### src/rtl/pkt_chk_pkg.sv
`default_nettype none
// ============================================================================
//  Module      : pkt_chk_pkg
//  Description : Shared types and constants for the packet-checker memory
//                arbiters (arbiter FSM states, requester index assignments).
//  Revision    : 1.0 - initial release
// ============================================================================
package pkt_chk_pkg;

    // Arbiter FSM states
    typedef enum logic [0:0] {
        ARB_IDLE   = 1'b0,
        ARB_LOCKED = 1'b1
    } arb_state_t;

    // Requester slots on the input-memory read port
    localparam int unsigned REQ_PB  = 0;  // packet builder
    localparam int unsigned REQ_DI  = 1;  // data-integrity checker
    localparam int unsigned REQ_CRC = 2;  // CRC checker

endpackage
`default_nettype wire

### src/rtl/rr_pick.sv
`default_nettype none
// ============================================================================
//  Module      : rr_pick
//  Description : Combinational round-robin picker. Scans the request vector
//                starting at start_i, wrapping at N-1 -> 0, skipping any
//                index set in excl_i, and returns the first hit.
//  Ports       : req_i   - request vector
//                start_i - index where the search begins (must be < N)
//                excl_i  - mask of indices removed from this search
//                valid_o - a winner was found
//                idx_o   - index of the winner (0 when none)
//  Revision    : 1.0 - initial release
// ============================================================================
module rr_pick #(
    parameter int N  = 3,
    parameter int IW = (N > 1) ? $clog2(N) : 1
) (
    input  logic [N-1:0]  req_i,
    input  logic [IW-1:0] start_i,
    input  logic [N-1:0]  excl_i,
    output logic          valid_o,
    output logic [IW-1:0] idx_o
);

    logic [N-1:0] avail;
    assign avail = req_i & ~excl_i;

    always_comb begin
        logic [IW:0] pos;
        valid_o = 1'b0;
        idx_o   = '0;
        pos     = '0;
        for (int k = 0; k < N; k++) begin
            // Modulo by subtraction so non-power-of-2 N wraps correctly
            pos = {1'b0, start_i} + (IW+1)'(k);
            if (pos >= (IW+1)'(N)) begin
                pos = pos - (IW+1)'(N);
            end
            if (!valid_o && avail[pos[IW-1:0]]) begin
                valid_o = 1'b1;
                idx_o   = pos[IW-1:0];
            end
        end
    end

endmodule
`default_nettype wire

### src/rtl/inmem_rd_arbiter.sv
`default_nettype none
// ============================================================================
//  Module      : inmem_rd_arbiter
//  Description : Round-robin arbiter sharing the input-memory read port B
//                between the packet builder, DI checker and CRC checker.
//                Supports capped locked bursts and returns read data tagged
//                to the issuing requester after RD_LAT cycles.
//  Ports       : clk, reset    - clock, asynchronous active-high reset
//                req_i/lock_i  - per-requester read request / burst hold
//                addr_i        - packed per-requester word addresses
//                gnt_o         - one-hot grant, address issued this cycle
//                rvalid_o      - one-hot owner of rdata_o
//                rdata_o       - read data broadcast to all requesters
//                mem_en_o/mem_addr_o/mem_data_i - memory read port
//                owner_o       - current or last granted index
//                busy_o        - arbiter is inside a locked burst
//                proto_err_o   - sticky: lock seen without request
//  Revision    : 1.0 - initial release
// ============================================================================
module inmem_rd_arbiter #(
    parameter int NUM_REQ   = 3,
    parameter int ADDR_W    = 14,
    parameter int DATA_W    = 32,
    parameter int RD_LAT    = 1,
    parameter int MAX_BURST = 8
) (
    input  logic                        clk,
    input  logic                        reset,
    input  logic [NUM_REQ-1:0]          req_i,
    input  logic [NUM_REQ-1:0]          lock_i,
    input  logic [NUM_REQ*ADDR_W-1:0]   addr_i,
    output logic [NUM_REQ-1:0]          gnt_o,
    output logic [NUM_REQ-1:0]          rvalid_o,
    output logic [DATA_W-1:0]           rdata_o,
    output logic                        mem_en_o,
    output logic [ADDR_W-1:0]           mem_addr_o,
    input  logic [DATA_W-1:0]           mem_data_i,
    output logic [$clog2(NUM_REQ)-1:0]  owner_o,
    output logic                        busy_o,
    output logic                        proto_err_o
);
    import pkt_chk_pkg::*;

    localparam int IW = $clog2(NUM_REQ);
    localparam int BW = $clog2(MAX_BURST + 1);

    arb_state_t           state_q, state_d;
    logic [IW-1:0]        rr_ptr_q, rr_ptr_d;     // last granted index
    logic [BW-1:0]        burst_cnt_q, burst_cnt_d;
    logic                 proto_err_q;
    logic [DATA_W-1:0]    rdata_q;
    logic [RD_LAT-1:0]    pv_q;                   // response pipe valid
    logic [IW-1:0]        pid_q [RD_LAT];         // response pipe id

    logic                 hold;
    logic [IW-1:0]        pick_start;
    logic [NUM_REQ-1:0]   pick_excl;
    logic                 pick_valid;
    logic [IW-1:0]        pick_idx;
    logic                 gnt_vld;
    logic [IW-1:0]        gnt_idx;

    // Owner keeps the port while it asks with lock and is under the cap
    assign hold = (state_q == ARB_LOCKED) && req_i[rr_ptr_q] && lock_i[rr_ptr_q]
                  && (burst_cnt_q < BW'(MAX_BURST));

    assign pick_start = (rr_ptr_q == IW'(NUM_REQ - 1)) ? '0 : rr_ptr_q + IW'(1);
    // On release the outgoing owner must not win the same cycle
    assign pick_excl  = (state_q == ARB_LOCKED) ? (NUM_REQ'(1) << rr_ptr_q) : '0;

    rr_pick #(
        .N  (NUM_REQ),
        .IW (IW)
    ) u_rr_pick (
        .req_i   (req_i),
        .start_i (pick_start),
        .excl_i  (pick_excl),
        .valid_o (pick_valid),
        .idx_o   (pick_idx)
    );

    // ------------------------------------------------------------------
    // Next-state / grant logic
    // ------------------------------------------------------------------
    always_comb begin
        state_d     = state_q;
        rr_ptr_d    = rr_ptr_q;
        burst_cnt_d = burst_cnt_q;
        gnt_vld     = 1'b0;
        gnt_idx     = rr_ptr_q;
        if (reset) begin
            // No grant may escape while reset is asserted
            gnt_vld = 1'b0;
        end else if (hold) begin
            gnt_vld     = 1'b1;
            burst_cnt_d = burst_cnt_q + BW'(1);
        end else if (pick_valid) begin
            gnt_vld  = 1'b1;
            gnt_idx  = pick_idx;
            rr_ptr_d = pick_idx;
            // A winner only reaches here with req high, so its lock is valid
            if (lock_i[pick_idx]) begin
                state_d     = ARB_LOCKED;
                burst_cnt_d = BW'(1);
            end else begin
                state_d     = ARB_IDLE;
                burst_cnt_d = '0;
            end
        end else begin
            state_d     = ARB_IDLE;
            burst_cnt_d = '0;
        end
    end

    always_ff @(posedge clk or posedge reset) begin
        if (reset) begin
            state_q     <= ARB_IDLE;
            rr_ptr_q    <= '0;
            burst_cnt_q <= '0;
            proto_err_q <= 1'b0;
        end else begin
            state_q     <= state_d;
            rr_ptr_q    <= rr_ptr_d;
            burst_cnt_q <= burst_cnt_d;
            proto_err_q <= proto_err_q | (|(lock_i & ~req_i));
        end
    end

    assign gnt_o    = gnt_vld ? (NUM_REQ'(1) << gnt_idx) : '0;
    assign mem_en_o = |gnt_o;

    always_comb begin
        mem_addr_o = '0;
        for (int i = 0; i < NUM_REQ; i++) begin
            if (gnt_o[i]) begin
                mem_addr_o = addr_i[i*ADDR_W +: ADDR_W];
            end
        end
    end

    // Busy reflects the state following this cycle's grant, so it rises with
    // the first locked grant and falls in the release cycle itself.
    assign busy_o      = (state_d == ARB_LOCKED);
    assign owner_o     = rr_ptr_q;
    assign proto_err_o = proto_err_q;

    // ------------------------------------------------------------------
    // Response pipeline: tags each read with its requester id
    // ------------------------------------------------------------------
    always_ff @(posedge clk or posedge reset) begin
        if (reset) begin
            pv_q <= '0;
            for (int i = 0; i < RD_LAT; i++) begin
                pid_q[i] <= '0;
            end
        end else begin
            pv_q[0]  <= gnt_vld;
            pid_q[0] <= gnt_idx;
            for (int i = 1; i < RD_LAT; i++) begin
                pv_q[i]  <= pv_q[i-1];
                pid_q[i] <= pid_q[i-1];
            end
        end
    end

    assign rvalid_o = pv_q[RD_LAT-1] ? (NUM_REQ'(1) << pid_q[RD_LAT-1]) : '0;
    // Memory data passes straight through on a response, else last value held
    assign rdata_o  = pv_q[RD_LAT-1] ? mem_data_i : rdata_q;

    always_ff @(posedge clk or posedge reset) begin
        if (reset) begin
            rdata_q <= '0;
        end else begin
            rdata_q <= rdata_o;
        end
    end

endmodule
`default_nettype wire

### config.mk
export PLATFORM = asap7
export DESIGN_NAME = inmem_rd_arbiter
export DESIGN_NICKNAME = d
export VERILOG_FILES = /design/src/rtl/pkt_chk_pkg.sv /design/src/rtl/rr_pick.sv /design/src/rtl/inmem_rd_arbiter.sv
export SDC_FILE = /design/constraint.sdc
export NUM_CORES = 1
export LEC_CHECK = 0
export BUFFER_PORTS_ARGS = -buffer_cell BUFx2_ASAP7_75t_R
export CORE_ASPECT_RATIO = 0.5
export CORE_MARGIN = 0.5
export CORE_UTILIZATION = 53
export CORNER = BC
export CTS_CLUSTER_DIAMETER = 40
export CTS_CLUSTER_SIZE = 12
export DETAILED_ROUTE_END_ITERATION = 6
export PLACE_DENSITY = 0.88
export SLEW_MARGIN = 20
export SYNTH_ARGS = -nofsm -noshare
export SYNTH_HDL_FRONTEND = slang
export SYNTH_SLANG_ARGS = --single-unit
export TNS_END_PERCENT = 10
### constraint.sdc
# times in ps, capacitances in fF
create_clock -name clk -period 1238 [get_ports clk]
set_clock_uncertainty 15 [all_clocks]
set_input_delay 371.4 -clock clk [delete_from_list [all_inputs] [get_ports clk]]
set_output_delay 371.4 -clock clk [all_outputs]
set_load 3 [all_outputs]
==> run summary, run 1 <==
* finished, final reports clean — run status
* 256 — Post-Syn Instances
* 38 — number of design-rule violations left by the first detailed-router iteration
* 92.05 sq um — die area
* 11.13% — Total GRT Usage
* 51.78% — tightest slew margin relative to the limit
* 21.40 ps — final hold slack
* 504 — count of nets after finishing
* 45 — worst-path maximum fanout
* 3258 — number of global-route vias before repair
* 19 ps — clock slew at reported path FFs
* flop to flop — worst min-delay path class
* 54 ps — peak per-stage delay on the critical path
* 809 microns — total wire length
* 0 — remaining global-route overflow
* 0 — remaining routing DRC violations
* DFFASRHQNx1 — library cell with the largest summed area after synthesis
* 0 — number of gates given a new drive strength after cts
* 261.5 uW — total power of the final layout
* 0 — number of buffers inserted to repair setup after CTS
* 0.5420 — routability congestion estimate
* 0 — count of hold buffers inserted by post-cts repair
* 996.5 ps — final period demand of the worst path
* 0 — number of hold-slack violations in the final timing report
* 52.01% — fraction of final layout cells with drive strength greater than 1
* 610 ps — arrival time at the worst endpoint
* 1.003 GHz — Peak Freq
* INVx2 — cell type of the slowest stage on the worst timing path
* 25.76 nW — standby leakage power
* 7.039 microns — Vert. Die Dim
* input port to output port — Crit Path Category
* 138 — number of I/O port buffers
* 645.3 microns — post-detailed-placement half-perimeter wirelength
* 852 ps — data required time of the critical path
* false — RSZ-0062 raised after global routing
* 375 — number of fill cells in the layout
* 1.732 microns — routed length per placed instance
* 0 — count of max-cap constraint violations
* input port — startpoint kind of the worst setup timing path
* 0 — Max Transition Viols Final
* 5166 nW/um^2 — power density of the placed cells
* 22 — floorplan row count
* 46 — pin count of the biggest net entering global routing
* 100.0% — share of flip-flops with an asynchronous set or reset
* DFFASRHQNx1 — most frequently used cell type in the post-synthesis netlist
* 71.07% — post-layout utilization of the core
* 6.790 — vias per std cell
* 0.1510 sq um — average footprint of a synthesized cell
* 0 ps — sum of negative setup slack
* 0 — Ant. Diodes
* DFFASRHQNx1 — main flop type after synthesis
* 5 — number of buffers inserted during clock tree synthesis
* done — TritonCTS clock tree
* 0 — final setup fails
* 2 — clock tree buffer depth
* 0 — Post-DRT Antenna Nets
* BUFx2 — Top cell by count, worst path
* 1688 uV — IR drop worst, VDD
* 40.21% — share of synthesized area occupied by flip-flops and latches
* DFFASRHQNx1 (40%), OAI21x1 (11%), OA31x2 (7.9%), NAND2x1 (7.7%), OA211x2 (4.2%) — synth top area cells
* 3171 — total via count in the routed design
* BUFx4 — root buffer cell
* 13.08 microns — Chip Width
* 1 — warnings from Yosys
* 71.21 sq um — core region area
* 41 — flops & latches, synth
* output port — kind of capture point of the worst setup path
* 40.21% — Synth top area share
* 15.54 sq um — sequential cell area in the final layout
* 54.28% — effective utilization at floorplan
* 139 — number of placed I/O pins
* 38 — Cell variety after synth
* 20.15 sq um — area used by multi-input combinational logic
* BUFx2 > INVx2 > NAND3x2 > NOR3x1 > OA211x2 > OA31x2 > BUFx2 — list of cells traversed by the critical path
* 42 ps — clock latency reported for the late side of the worst-skew pair
* 2 — Max H-tree Level
* 41 — number of clock sinks
* 154.3 ps — Worst Tran Pin Value
* DFFASRHQNx1 (41), OAI21x1 (35), NAND2x1 (34), OR2x2 (16) — commonest cells in the synthesized netlist
* 30.93% — area growth from synthesis to layout
* 1.326 mm — first-pass GRT wire length
* 80.49% — fin crit share
* 4 — first-pass iteration count of the detailed router
* 38.65 sq um — Syn Std Cell Area
-- cells by family after synthesis --
kind of cell           count (synthesis)  synth area share, %
other                                  1               0.1132
AOI/OAI and AO/OA                     84                28.52
DFF                                   41                40.21
buffers and inverters                 37                7.544
and+or+nand+nor                       93                23.61
-- flip-flops by register name (all words and copies together) (netlist names) --
name and count:
proto_err_o 1, state_q 1, rdata_q 32, pid_q 2
burst_cnt_q 4, pv_q 1
-- path summary, 6_finish.rpt --
check | cells past startpoint | start | to | slack [ps]
max | 7 | reset | mem_addr_o[13] | 241
max in group asynchronous | 2 | reset | rdata_q[7]$_DFF_PP0_ | 815
max reg2reg | 6 | pid_q[1]$_DFF_PP0_ | pid_q[0]$_DFF_PP0_ | 990
min in group asynchronous | 2 | reset | pid_q[1]$_DFF_PP0_ | 353
min | 1 | rdata_q[7]$_DFF_PP0_ | rdata_q[7]$_DFF_PP0_ | 21
min reg2reg | 1 | rdata_q[7]$_DFF_PP0_ | rdata_q[7]$_DFF_PP0_ | 21
-- layer usage --
layer  wire (microns)  global-route usage (%)  up-vias
M5                 61                   5.587        0
M4                 81                   3.496       93
M7                  0                       0        -
M6                  0                       0        0
M2                255                   22.14     1628
M1                  -                       -     1203
M3                411                   23.36      247
-- final cells by class --
class | count | share of cell area, %
clock buffer | 5 | 1.008
tap | 44 | 2.535
timing repair buffer | 139 | 20.05
sequential | 41 | 30.71
multi-input combinational | 177 | 39.82
clock inverter | 3 | 0.5186
tie | 41 | 3.544
inverter | 17 | 1.815
-- cell usage in the layout, fill, tap and decap left out, types with 3 or more instances in the layout --
| cell | synthesis | routed |
|---|---|---|
| TIEHIx1 | 1 | 41 |
| OR4x1 | 3 | 3 |
| OAI21x1 | 35 | 35 |
| INVx2 | 3 | 4 |
| NAND2x1 | 34 | 34 |
| AND3x1 | 3 | 3 |
| OR2x2 | 16 | 16 |
| AND4x2 | 7 | 7 |
| BUFx4 | 0 | 5 |
| AND2x2 | 3 | 3 |
| AO21x1 | 8 | 8 |
| OR3x1 | 4 | 4 |
| OA31x2 | 14 | 14 |
| OA211x2 | 14 | 14 |
| BUFx2 | 10 | 138 |
| AND4x1 | 10 | 10 |
| INVx1 | 12 | 11 |
| OA21x2 | 6 | 6 |
| AND5x1 | 3 | 3 |
| DFFASRHQNx1 | 41 | 41 |
-- critical path: cells and delay by family --
family / cells / cell delay [ps]
buffers and inverters: 3 / 92
AND/OR/NAND/NOR: 2 / 84
AO/OA/AOI/OAI: 2 / 55
-- where the power goes --
| part | switching (mW) | internal (mW) | total [mW] |
|---|---|---|---|
| clock | 0.0180 | 0.0113 | 0.0294 |
| sequential | 0.0134 | 0.0670 | 0.0805 |
| combinational | 0.0849 | 0.0667 | 0.152 |
-- stage by stage --
step / instances / instance area [sq um] / worst slack, ps
final: 467 / 50.61 / 241.5
after global placement: 459 / 49.83 / 248.2
after global routing: 467 / 50.61 / 229.1
after detailed placement: 459 / 49.83 / 242.7
after CTS: 467 / 50.61 / 241.7
after floorplan: 296 / 40.40 / 282.6
No activity file was read; power rests on OpenSTA's default activity.
==> run 2, diff against run 1 <==
--- a/config.mk
+++ b/config.mk
@@ -5,15 +5,16 @@
 export SDC_FILE = /design/constraint.sdc
 export NUM_CORES = 1
 export LEC_CHECK = 0
+export ABC_AREA = 1
 export BUFFER_PORTS_ARGS = -buffer_cell BUFx2_ASAP7_75t_R
 export CORE_ASPECT_RATIO = 0.5
 export CORE_MARGIN = 0.5
-export CORE_UTILIZATION = 53
+export CORE_UTILIZATION = 44
 export CORNER = BC
 export CTS_CLUSTER_DIAMETER = 40
 export CTS_CLUSTER_SIZE = 12
 export DETAILED_ROUTE_END_ITERATION = 6
-export PLACE_DENSITY = 0.88
+export PLACE_DENSITY = 0.78
 export SLEW_MARGIN = 20
 export SYNTH_ARGS = -nofsm -noshare
 export SYNTH_HDL_FRONTEND = slang
==> constraint.sdc (replaced) <==
# times in ps, capacitances in fF
create_clock -name clk -period 860 [get_ports clk]
set_clock_uncertainty 15 [all_clocks]
set_input_delay 258 -clock clk [delete_from_list [all_inputs] [get_ports clk]]
set_output_delay 258 -clock clk [all_outputs]
set_load 3 [all_outputs]
==> run 2 against run 1 <==
  * Register-to-register slack lost 450 ps
  * Global-route usage shrank 2.1 points
  * Power grew 91%
  * Combinational power grew 110%
  * Critical path type unchanged
  * Largest power group unchanged
  * Highest routed layer unchanged
==> run summary, run 2 <==
* input port — startpoint kind of the worst setup timing path, unchanged
* 26 — Cell variety after synth, was 38
* 788 microns — total wire length, was 809 microns
* 0.1434 sq um — average footprint of a synthesized cell, was 0.1510 sq um
* 473 — number of fill cells in the layout, was 375
* 275 microns — M2 WL, was 255 microns
* 0.5771 — routability congestion estimate, was 0.5420
* 50.69 sq um — cell area reported after detailed placement, was 49.83 sq um
* 0 — number of gates given a new drive strength after cts, unchanged
* 17 ps — clock slew at reported path FFs, was 19 ps
* 3045 — total via count in the routed design, was 3171
* 351 microns — M3 routed WL, was 411 microns
* 32.84% — tightest slew margin relative to the limit, was 51.78%
* BUFx2 — leading cell type in the layout, fill and taps excluded, unchanged
* 138 — number of I/O port buffers, unchanged
* 786.9 ps — final period demand of the worst path
* NOR2x1 — most frequently used cell type in the post-synthesis netlist, was DFFASRHQNx1
* 2 — clock tree buffer depth, unchanged
* 1.271 GHz — Peak Freq
* 2 — worst hold path depth, was 1
* 0 — Max Transition Viols Final, unchanged
* 486 — placed cells, was 459
* 0 — count of hold buffers inserted by post-cts repair, unchanged
* BUFx2 (139), NOR2x1 (46), DFFASRHQNx1 (41), TIEHIx1 (41), AO21x1 (33) — most used cells in the layout excluding fill and tap cells, was BUFx2 (138), DFFASRHQNx1 (41), TIEHIx1 (41)
* 14.32 microns — Chip Width, was 13.08 microns
* 0 — count of max-cap constraint violations, unchanged
* 0 — Ant. Diodes, unchanged
* 1 — warnings from Yosys, unchanged
* 514 ps — arrival time at the worst endpoint, was 610 ps
* 9741 nW/um^2 — power density of the placed cells, was 5166 nW/um^2
* 272 — Post-Syn Instances, was 256
* 139 — number of placed I/O pins, unchanged
* 85.73 sq um — core region area, was 71.21 sq um
* 0 — final setup fails, unchanged
* 1769 uV — IR drop worst, VDD, was 1688 uV
* false — RSZ-0062 raised after global routing, unchanged
* 0 — number of buffers inserted to repair setup after CTS, unchanged
* 527 — count of nets after finishing, was 504
* done — TritonCTS clock tree, unchanged
* rdata_q — top register by number of flip-flops, unchanged
* 24 — floorplan row count, was 22
* 0 — remaining routing DRC violations, unchanged
* 13 — Critical Path Stages, was 7
* 39.84% — share of synthesized area occupied by flip-flops and latches, was 40.21%
* 73.14 ps — worst-case setup slack after placement, was 242.7 ps
* 0 ps — sum of negative setup slack, unchanged
* 39.02 sq um — Syn Std Cell Area, was 38.65 sq um
* 2982 — number of global-route vias before repair, was 3258
* 45.51% — effective utilization at floorplan, was 54.28%
* 0 — Post-DRT Antenna Nets, unchanged
* 0 — number of hold-slack violations in the final timing report, unchanged
* 39.84% — Synth top area share, was 40.21%
* 41 — flops & latches, synth, unchanged
* 0 — remaining global-route overflow, unchanged
* finished, final reports clean — run status, unchanged
* 493 — non-filler instance count after layout, was 467
* 6.176 — vias per std cell, was 6.790
* 31.69% — area growth from synthesis to layout, was 30.93%
* simple AND/OR/NAND/NOR gates — Top Family by Delay on Critical Path, was buffers and inverters
* 41 ps — clock latency reported for the late side of the worst-skew pair, was 42 ps
* 32 — Largest register FFs, unchanged
* flop to flop — worst min-delay path class, unchanged
* 66 — pin count of the biggest net entering global routing, was 46
* 631 microns — post-detailed-placement half-perimeter wirelength, was 645.3 microns
* BUFx2 > INVx1 > NOR2x1 > NOR2x1 > NAND2x2 > NOR2x2 > NOR2x2 > OAI21x1 > NAND3x2 > INVx4 > OAI21x1 > AOI21x1 > BUFx2 — list of cells traversed by the critical path, was BUFx2 > INVx2 > NAND3x2 > NOR3x1 > OA211x2 > OA31x2 > BUFx2
* 51.38 sq um — Final Instance Area, was 50.61 sq um
* DFFASRHQNx1 — main flop type after synthesis, unchanged
* 59.93% — post-layout utilization of the core, was 71.07%
* DFFASRHQNx1 (40%), NOR2x1 (10%), OAI21x1 (7.5%), AO21x1 (7.4%), AOI21x1 (7.2%) — synth top area cells, was DFFASRHQNx1 (40%), OAI21x1 (11%), OA31x2 (7.9%), NAND2x1 (7.7%), OA211x2 (4.2%)
* 41 — number of clock sinks, unchanged
* 37.98% — fraction of final layout cells with drive strength greater than 1, was 52.01%
* 17 — worst-path maximum fanout, was 45
* 9.060% — Total GRT Usage, was 11.13%
* 100.0% — share of flip-flops with an asynchronous set or reset, unchanged
* output port — kind of capture point of the worst setup path, unchanged
* DFFASRHQNx1 — library cell with the largest summed area after synthesis, unchanged
* 2 — Max H-tree Level, unchanged
* 587 ps — data required time of the critical path, was 852 ps
* BUFx4 — root buffer cell, unchanged
* NOR2x1 (46), DFFASRHQNx1 (41), AO21x1 (33), NAND2x1 (29), OAI21x1 (25) — commonest cells in the synthesized netlist, was DFFASRHQNx1 (41), OAI21x1 (35), NAND2x1 (34), OR2x2 (16)
* 91.50% — fin crit share
* 109.7 sq um — die area, was 92.05 sq um
* 214.9 ps — Worst Tran Pin Value, was 154.3 ps
* 7.659 microns — Vert. Die Dim, was 7.039 microns
* rdata_q: 32 flops, burst_cnt_q: 4 flops, pid_q: 2 flops — Regs by FF count, unchanged
* 24.02 nW — standby leakage power, was 25.76 nW
* 4 — buffering stage count on the worst path with inverters included, was 3
* 49 ps — peak per-stage delay on the critical path, was 54 ps
* 110 microns — wire length on M4, was 81 microns
* 10 — number of cells on the worst reg-to-reg path, was 6
* NAND3x2 — cell type of the slowest stage on the worst timing path, was INVx2
* 5 — number of buffers inserted during clock tree synthesis, unchanged
* 4 — first-pass iteration count of the detailed router, unchanged
* 1.598 microns — routed length per placed instance, was 1.732 microns
* 73.12 ps — crit path setup slack, layout, was 241.5 ps
* 69 — number of design-rule violations left by the first detailed-router iteration, was 38
* input port to output port — Crit Path Category, unchanged
* 1.288 mm — first-pass GRT wire length, was 1.326 mm
run 2: where the power goes:
group,leakage [nW],switching (mW),internal [mW]
Clock,0.506,0.0238,0.0165
Sequential,4.69,0.0210,0.115
Combinational,18.8,0.199,0.124
run 2: path summary, 6_finish.rpt:
check	start	to	slack, ps
max	req_i[2]	mem_addr_o[0]	73
min	burst_cnt_q[3]$_DFFE_PP0N_	burst_cnt_q[3]$_DFFE_PP0N_	34
max reg2reg	pid_q[0]$_DFF_PP0_	pid_q[1]$_DFF_PP0_	545
min reg2reg	burst_cnt_q[3]$_DFFE_PP0N_	burst_cnt_q[3]$_DFFE_PP0N_	34
max in group asynchronous	reset	rdata_q[15]$_DFF_PP0_	552
min in group asynchronous	reset	burst_cnt_q[0]$_DFFE_PP0N_	243
run 2: cell families (layout without fill, tap and decap cells):
logic type / count (synthesis) / count (layout) / share of synthesized area, %
AND/OR/NAND/NOR: 108 / 108 / 28.92
AO/OA/AOI/OAI: 84 / 84 / 22.72
flip-flops: 41 / 41 / 39.84
buffers and inverters: 36 / 169 / 7.586
XOR/XNOR: 2 / 2 / 0.8221
other: 1 / 41 / 0.1121
run 2: per-stage QoR:
stage | total power, mW | hold slack [ps]
after floorplan | 0.3996 | 30.85
after global placement | 0.4612 | 34.01
after detailed placement | 0.4631 | 34.24
after CTS | 0.5032 | 34.33
after global routing | 0.5181 | 35.16
final | 0.5005 | 34.00
run 2: tightest hold or removal path, stage by stage, from the launching register on:
cell and delay (ps):
DFFASRHQNx1 39, INVx1 9, AO32x1 15
run 2: cell type report:
class / count / area (sq um) / share of cell area [%]
sequential: 41 / 15.54 / 30.25
multi-input combinational: 194 / 20.47 / 39.84
timing repair buffer: 141 / 10.32 / 20.09
tie: 41 / 1.793 / 3.490
inverter: 21 / 1.166 / 2.270
tap: 48 / 1.400 / 2.724
clock inverter: 1 / 0.1021 / 0.1986
clock buffer: 6 / 0.5832 / 1.135
run 2: per-layer routing:
metal / share of wire, % / GRT usage (%)
M2: 35 / 18.71
M3: 45 / 16.56
M4: 14 / 5.704
M5: 6.3 / 3.543
M6: 0 / 0
M7: 0 / 0
==> run 3, diff against run 2 <==
--- a/config.mk
+++ b/config.mk
@@ -5,7 +5,7 @@
 export SDC_FILE = /design/constraint.sdc
 export NUM_CORES = 1
 export LEC_CHECK = 0
-export ABC_AREA = 1
+export ABC_AREA = 0
 export BUFFER_PORTS_ARGS = -buffer_cell BUFx2_ASAP7_75t_R
 export CORE_ASPECT_RATIO = 0.5
 export CORE_MARGIN = 0.5
==> run 3 against run 2 <==
  * Count of clock-buffer cells in the layout grew 2
  * Sequential cell count is the same
  * Non-clock buffer count shrank 1
  * Critical path type unchanged
  * Sequential power shrank 15%
  * Power shrank 25%
  * Cell count shrank 4.3%
  * Routed wire length grew 0.89%
  * Largest cell class unchanged
  * Cell area shrank 1.2%
  * Utilization shrank 0.47 points
==> run summary, run 3 (synthesis results as in run 1) <==
* finished, final reports clean — run status, unchanged
* 1273 uV — IR drop worst, VDD, was 1769 uV
* 85.38 sq um — core region area, was 85.73 sq um
* 0 — Ant. Diodes, unchanged
* BUFx2 — leading cell type in the layout, fill and taps excluded, unchanged
* 472 — non-filler instance count after layout, was 493
* 7.627 microns — Vert. Die Dim, was 7.659 microns
* rdata_q — top register by number of flip-flops, unchanged
* 9.170% — Total GRT Usage, was 9.060%
* 20.15 sq um — area used by multi-input combinational logic, was 20.47 sq um
* 16 ps — clock slew at reported path FFs, was 17 ps
* 5 — number of buffers inserted during clock tree synthesis, unchanged
* 636 microns — post-detailed-placement half-perimeter wirelength, was 631 microns
* 0 — Max Transition Viols Final, unchanged
* rdata_q[20]$_DFF_PP0_ — Hold Path End, was burst_cnt_q[3]$_DFFE_PP0N_
* 460 — number of fill cells in the layout, was 473
* 1.338 GHz — Peak Freq, was 1.271 GHz
* 2 — Max H-tree Level, unchanged
* 125.8 ps — Worst Tran Pin Value, was 214.9 ps
* false — RSZ-0062 raised after global routing, unchanged
* 0 ps — sum of negative setup slack, unchanged
* rdata_q: 32 flops, burst_cnt_q: 4 flops, pid_q: 2 flops — Regs by FF count, unchanged
* 15 — worst-path maximum fanout, was 17
* 613 ps — Worst R2R Setup Slack, was 545 ps
* 0 — remaining global-route overflow, unchanged
* 0 — number of buffers inserted to repair setup after CTS, unchanged
* 51 — number of design-rule violations left by the first detailed-router iteration, was 69
* 139 — number of placed I/O pins, unchanged
* 6.661 — vias per std cell, was 6.176
* 795 microns — total wire length, was 788 microns
* 138 — number of I/O port buffers, unchanged
* 44 — pin count of the biggest net entering global routing, was 66
* 108.7 sq um — die area, was 109.7 sq um
* 14.25 microns — Chip Width, was 14.32 microns
* 0 — number of gates given a new drive strength after cts, unchanged
* 31.35% — area growth from synthesis to layout, was 31.69%
* 4 — first-pass iteration count of the detailed router, unchanged
* rdata_q[20]$_DFF_PP0_ — beginning of the worst hold path, was burst_cnt_q[3]$_DFFE_PP0N_
* 0 — Post-DRT Antenna Nets, unchanged
* pid_q[1]$_DFF_PP0_ — critical register-to-register path startpoint, was pid_q[0]$_DFF_PP0_
* 24 — floorplan row count, unchanged
* BUFx2 — Top cell by count, worst path
* OA31x2 — cell type of the slowest stage on the worst timing path, was NAND3x2
* 1 — worst hold path depth, was 2
* 3144 — total via count in the routed design, was 3045
* 7360 nW/um^2 — power density of the placed cells, was 9741 nW/um^2
* 34 ps — peak per-stage delay on the critical path, was 49 ps
* 0 — count of hold buffers inserted by post-cts repair, unchanged
* input port to output port — Crit Path Category, unchanged
* 0 — remaining routing DRC violations, unchanged
* 45.27% — effective utilization at floorplan, was 45.51%
* 747.2 ps — final period demand of the worst path, was 786.9 ps
* 0.5828 — routability congestion estimate, was 0.5771
* 86.89% — fin crit share, was 91.50%
* 505 — count of nets after finishing, was 527
* 41 ps — clock latency reported for the late side of the worst-skew pair, about the same
* 2 — clock tree buffer depth, unchanged
* 0 — number of hold-slack violations in the final timing report, unchanged
* req_i[0] — startpoint of the worst setup timing path, was req_i[2]
* 60.67% — tightest slew margin relative to the limit, was 32.84%
* input port — startpoint kind of the worst setup timing path, unchanged
* 587 ps — data required time of the critical path, about the same
* 3080 — number of global-route vias before repair, was 2982
* 32 — Largest register FFs, unchanged
* BUFx2 (141), DFFASRHQNx1 (41), TIEHIx1 (41) — most used cells in the layout excluding fill and tap cells, was BUFx2 (139), NOR2x1 (46), DFFASRHQNx1 (41), TIEHIx1 (41), AO21x1 (33)
* 25.76 nW — standby leakage power, was 24.02 nW
* 0 — final setup fails, unchanged
* 15.54 sq um — sequential cell area in the final layout, unchanged
* 52.12% — fraction of final layout cells with drive strength greater than 1, was 37.98%
* 474 ps — arrival time at the worst endpoint, was 514 ps
* 6 — number of cells on the worst reg-to-reg path, was 10
* output port — kind of capture point of the worst setup path, unchanged
* 1.684 microns — routed length per placed instance, was 1.598 microns
* compound AO/OA/AOI/OAI gates — Top Family by Delay on Critical Path, was simple AND/OR/NAND/NOR gates
* BUFx2 > OR2x2 > AO221x2 > OR4x1 > AO21x2 > INVx2 > OA31x2 > BUFx2 — list of cells traversed by the critical path, was BUFx2 > INVx1 > NOR2x1 > NOR2x1 > NAND2x2 > NOR2x2 > NOR2x2 > OAI21x1 > NAND3x2 > INVx4 > OAI21x1 > AOI21x1 > BUFx2
* BUFx4 — root buffer cell, unchanged
* 3 — buffering stage count on the worst path with inverters included, was 4
* 1.328 mm — first-pass GRT wire length, was 1.288 mm
* done — TritonCTS clock tree, unchanged
* 41 — number of clock sinks, unchanged
* pid_q[0]$_DFF_PP0_ — reg2reg end, was pid_q[1]$_DFF_PP0_
* flop to flop — worst min-delay path class, unchanged
* 0 — count of max-cap constraint violations, unchanged
* 464 — placed cells, was 486
[run 3: area by class of cell]
class                      count  share of cell area (%)
clock buffer                   8                   1.436
tie                           41                   3.532
sequential                    41                   30.61
tap                           48                   2.757
timing repair buffer         140                   20.16
inverter                      17                   1.809
multi-input combinational    177                   39.69
[run 3: power by group]
group / leakage, nW / internal [mW] / total (mW) / switching [mW]
Sequential: 4.69 / 0.0966 / 0.116 / 0.0191
Combinational: 20.6 / 0.0962 / 0.218 / 0.121
Clock: 0.511 / 0.0184 / 0.0403 / 0.0218
Total: 25.8 / 0.211 / 0.374 / 0.162
[run 3: how the worst max path moves through the flow]
stage / depth (start not counted) / slack (ps) / to
detailed placement: 8 / 119 / mem_addr_o[7]
global placement: 8 / 124 / mem_addr_o[2]
global route: 8 / 111 / mem_addr_o[3]
CTS: 8 / 118 / mem_addr_o[7]
floorplan: 7 / 131 / mem_addr_o[0]
finish: 8 / 113 / mem_addr_o[4]
[run 3: routing by layer]
metal  vias up  track usage, %  part of all wire (%)  wire length [microns]
M3         247           18.15                    47                    373
M5           0           4.299                   7.7                     61
M1        1205               -                     -                      -
M7           -               0                     0                      0
M2        1595           18.64                    34                    269
M6           0               0                     0                      0
M4          97           3.747                    12                     92
[run 3: per-stage QoR]
step           setup WS [ps]  power [mW]  area [sq um]  util, %  hold WS, ps
2_1_floorplan          131.4      0.2874         40.40        -        26.97
3_3_place_gp           123.6      0.3333         50.04    58.61        21.14
3_5_place_dp           118.7      0.3351         50.04    58.61        21.39
4_1_cts                117.8      0.3748         50.77    59.46        21.56
5_1_grt                110.9      0.3851         50.77    59.46        22.12
6_report               112.8      0.3736         50.77    59.46        21.42
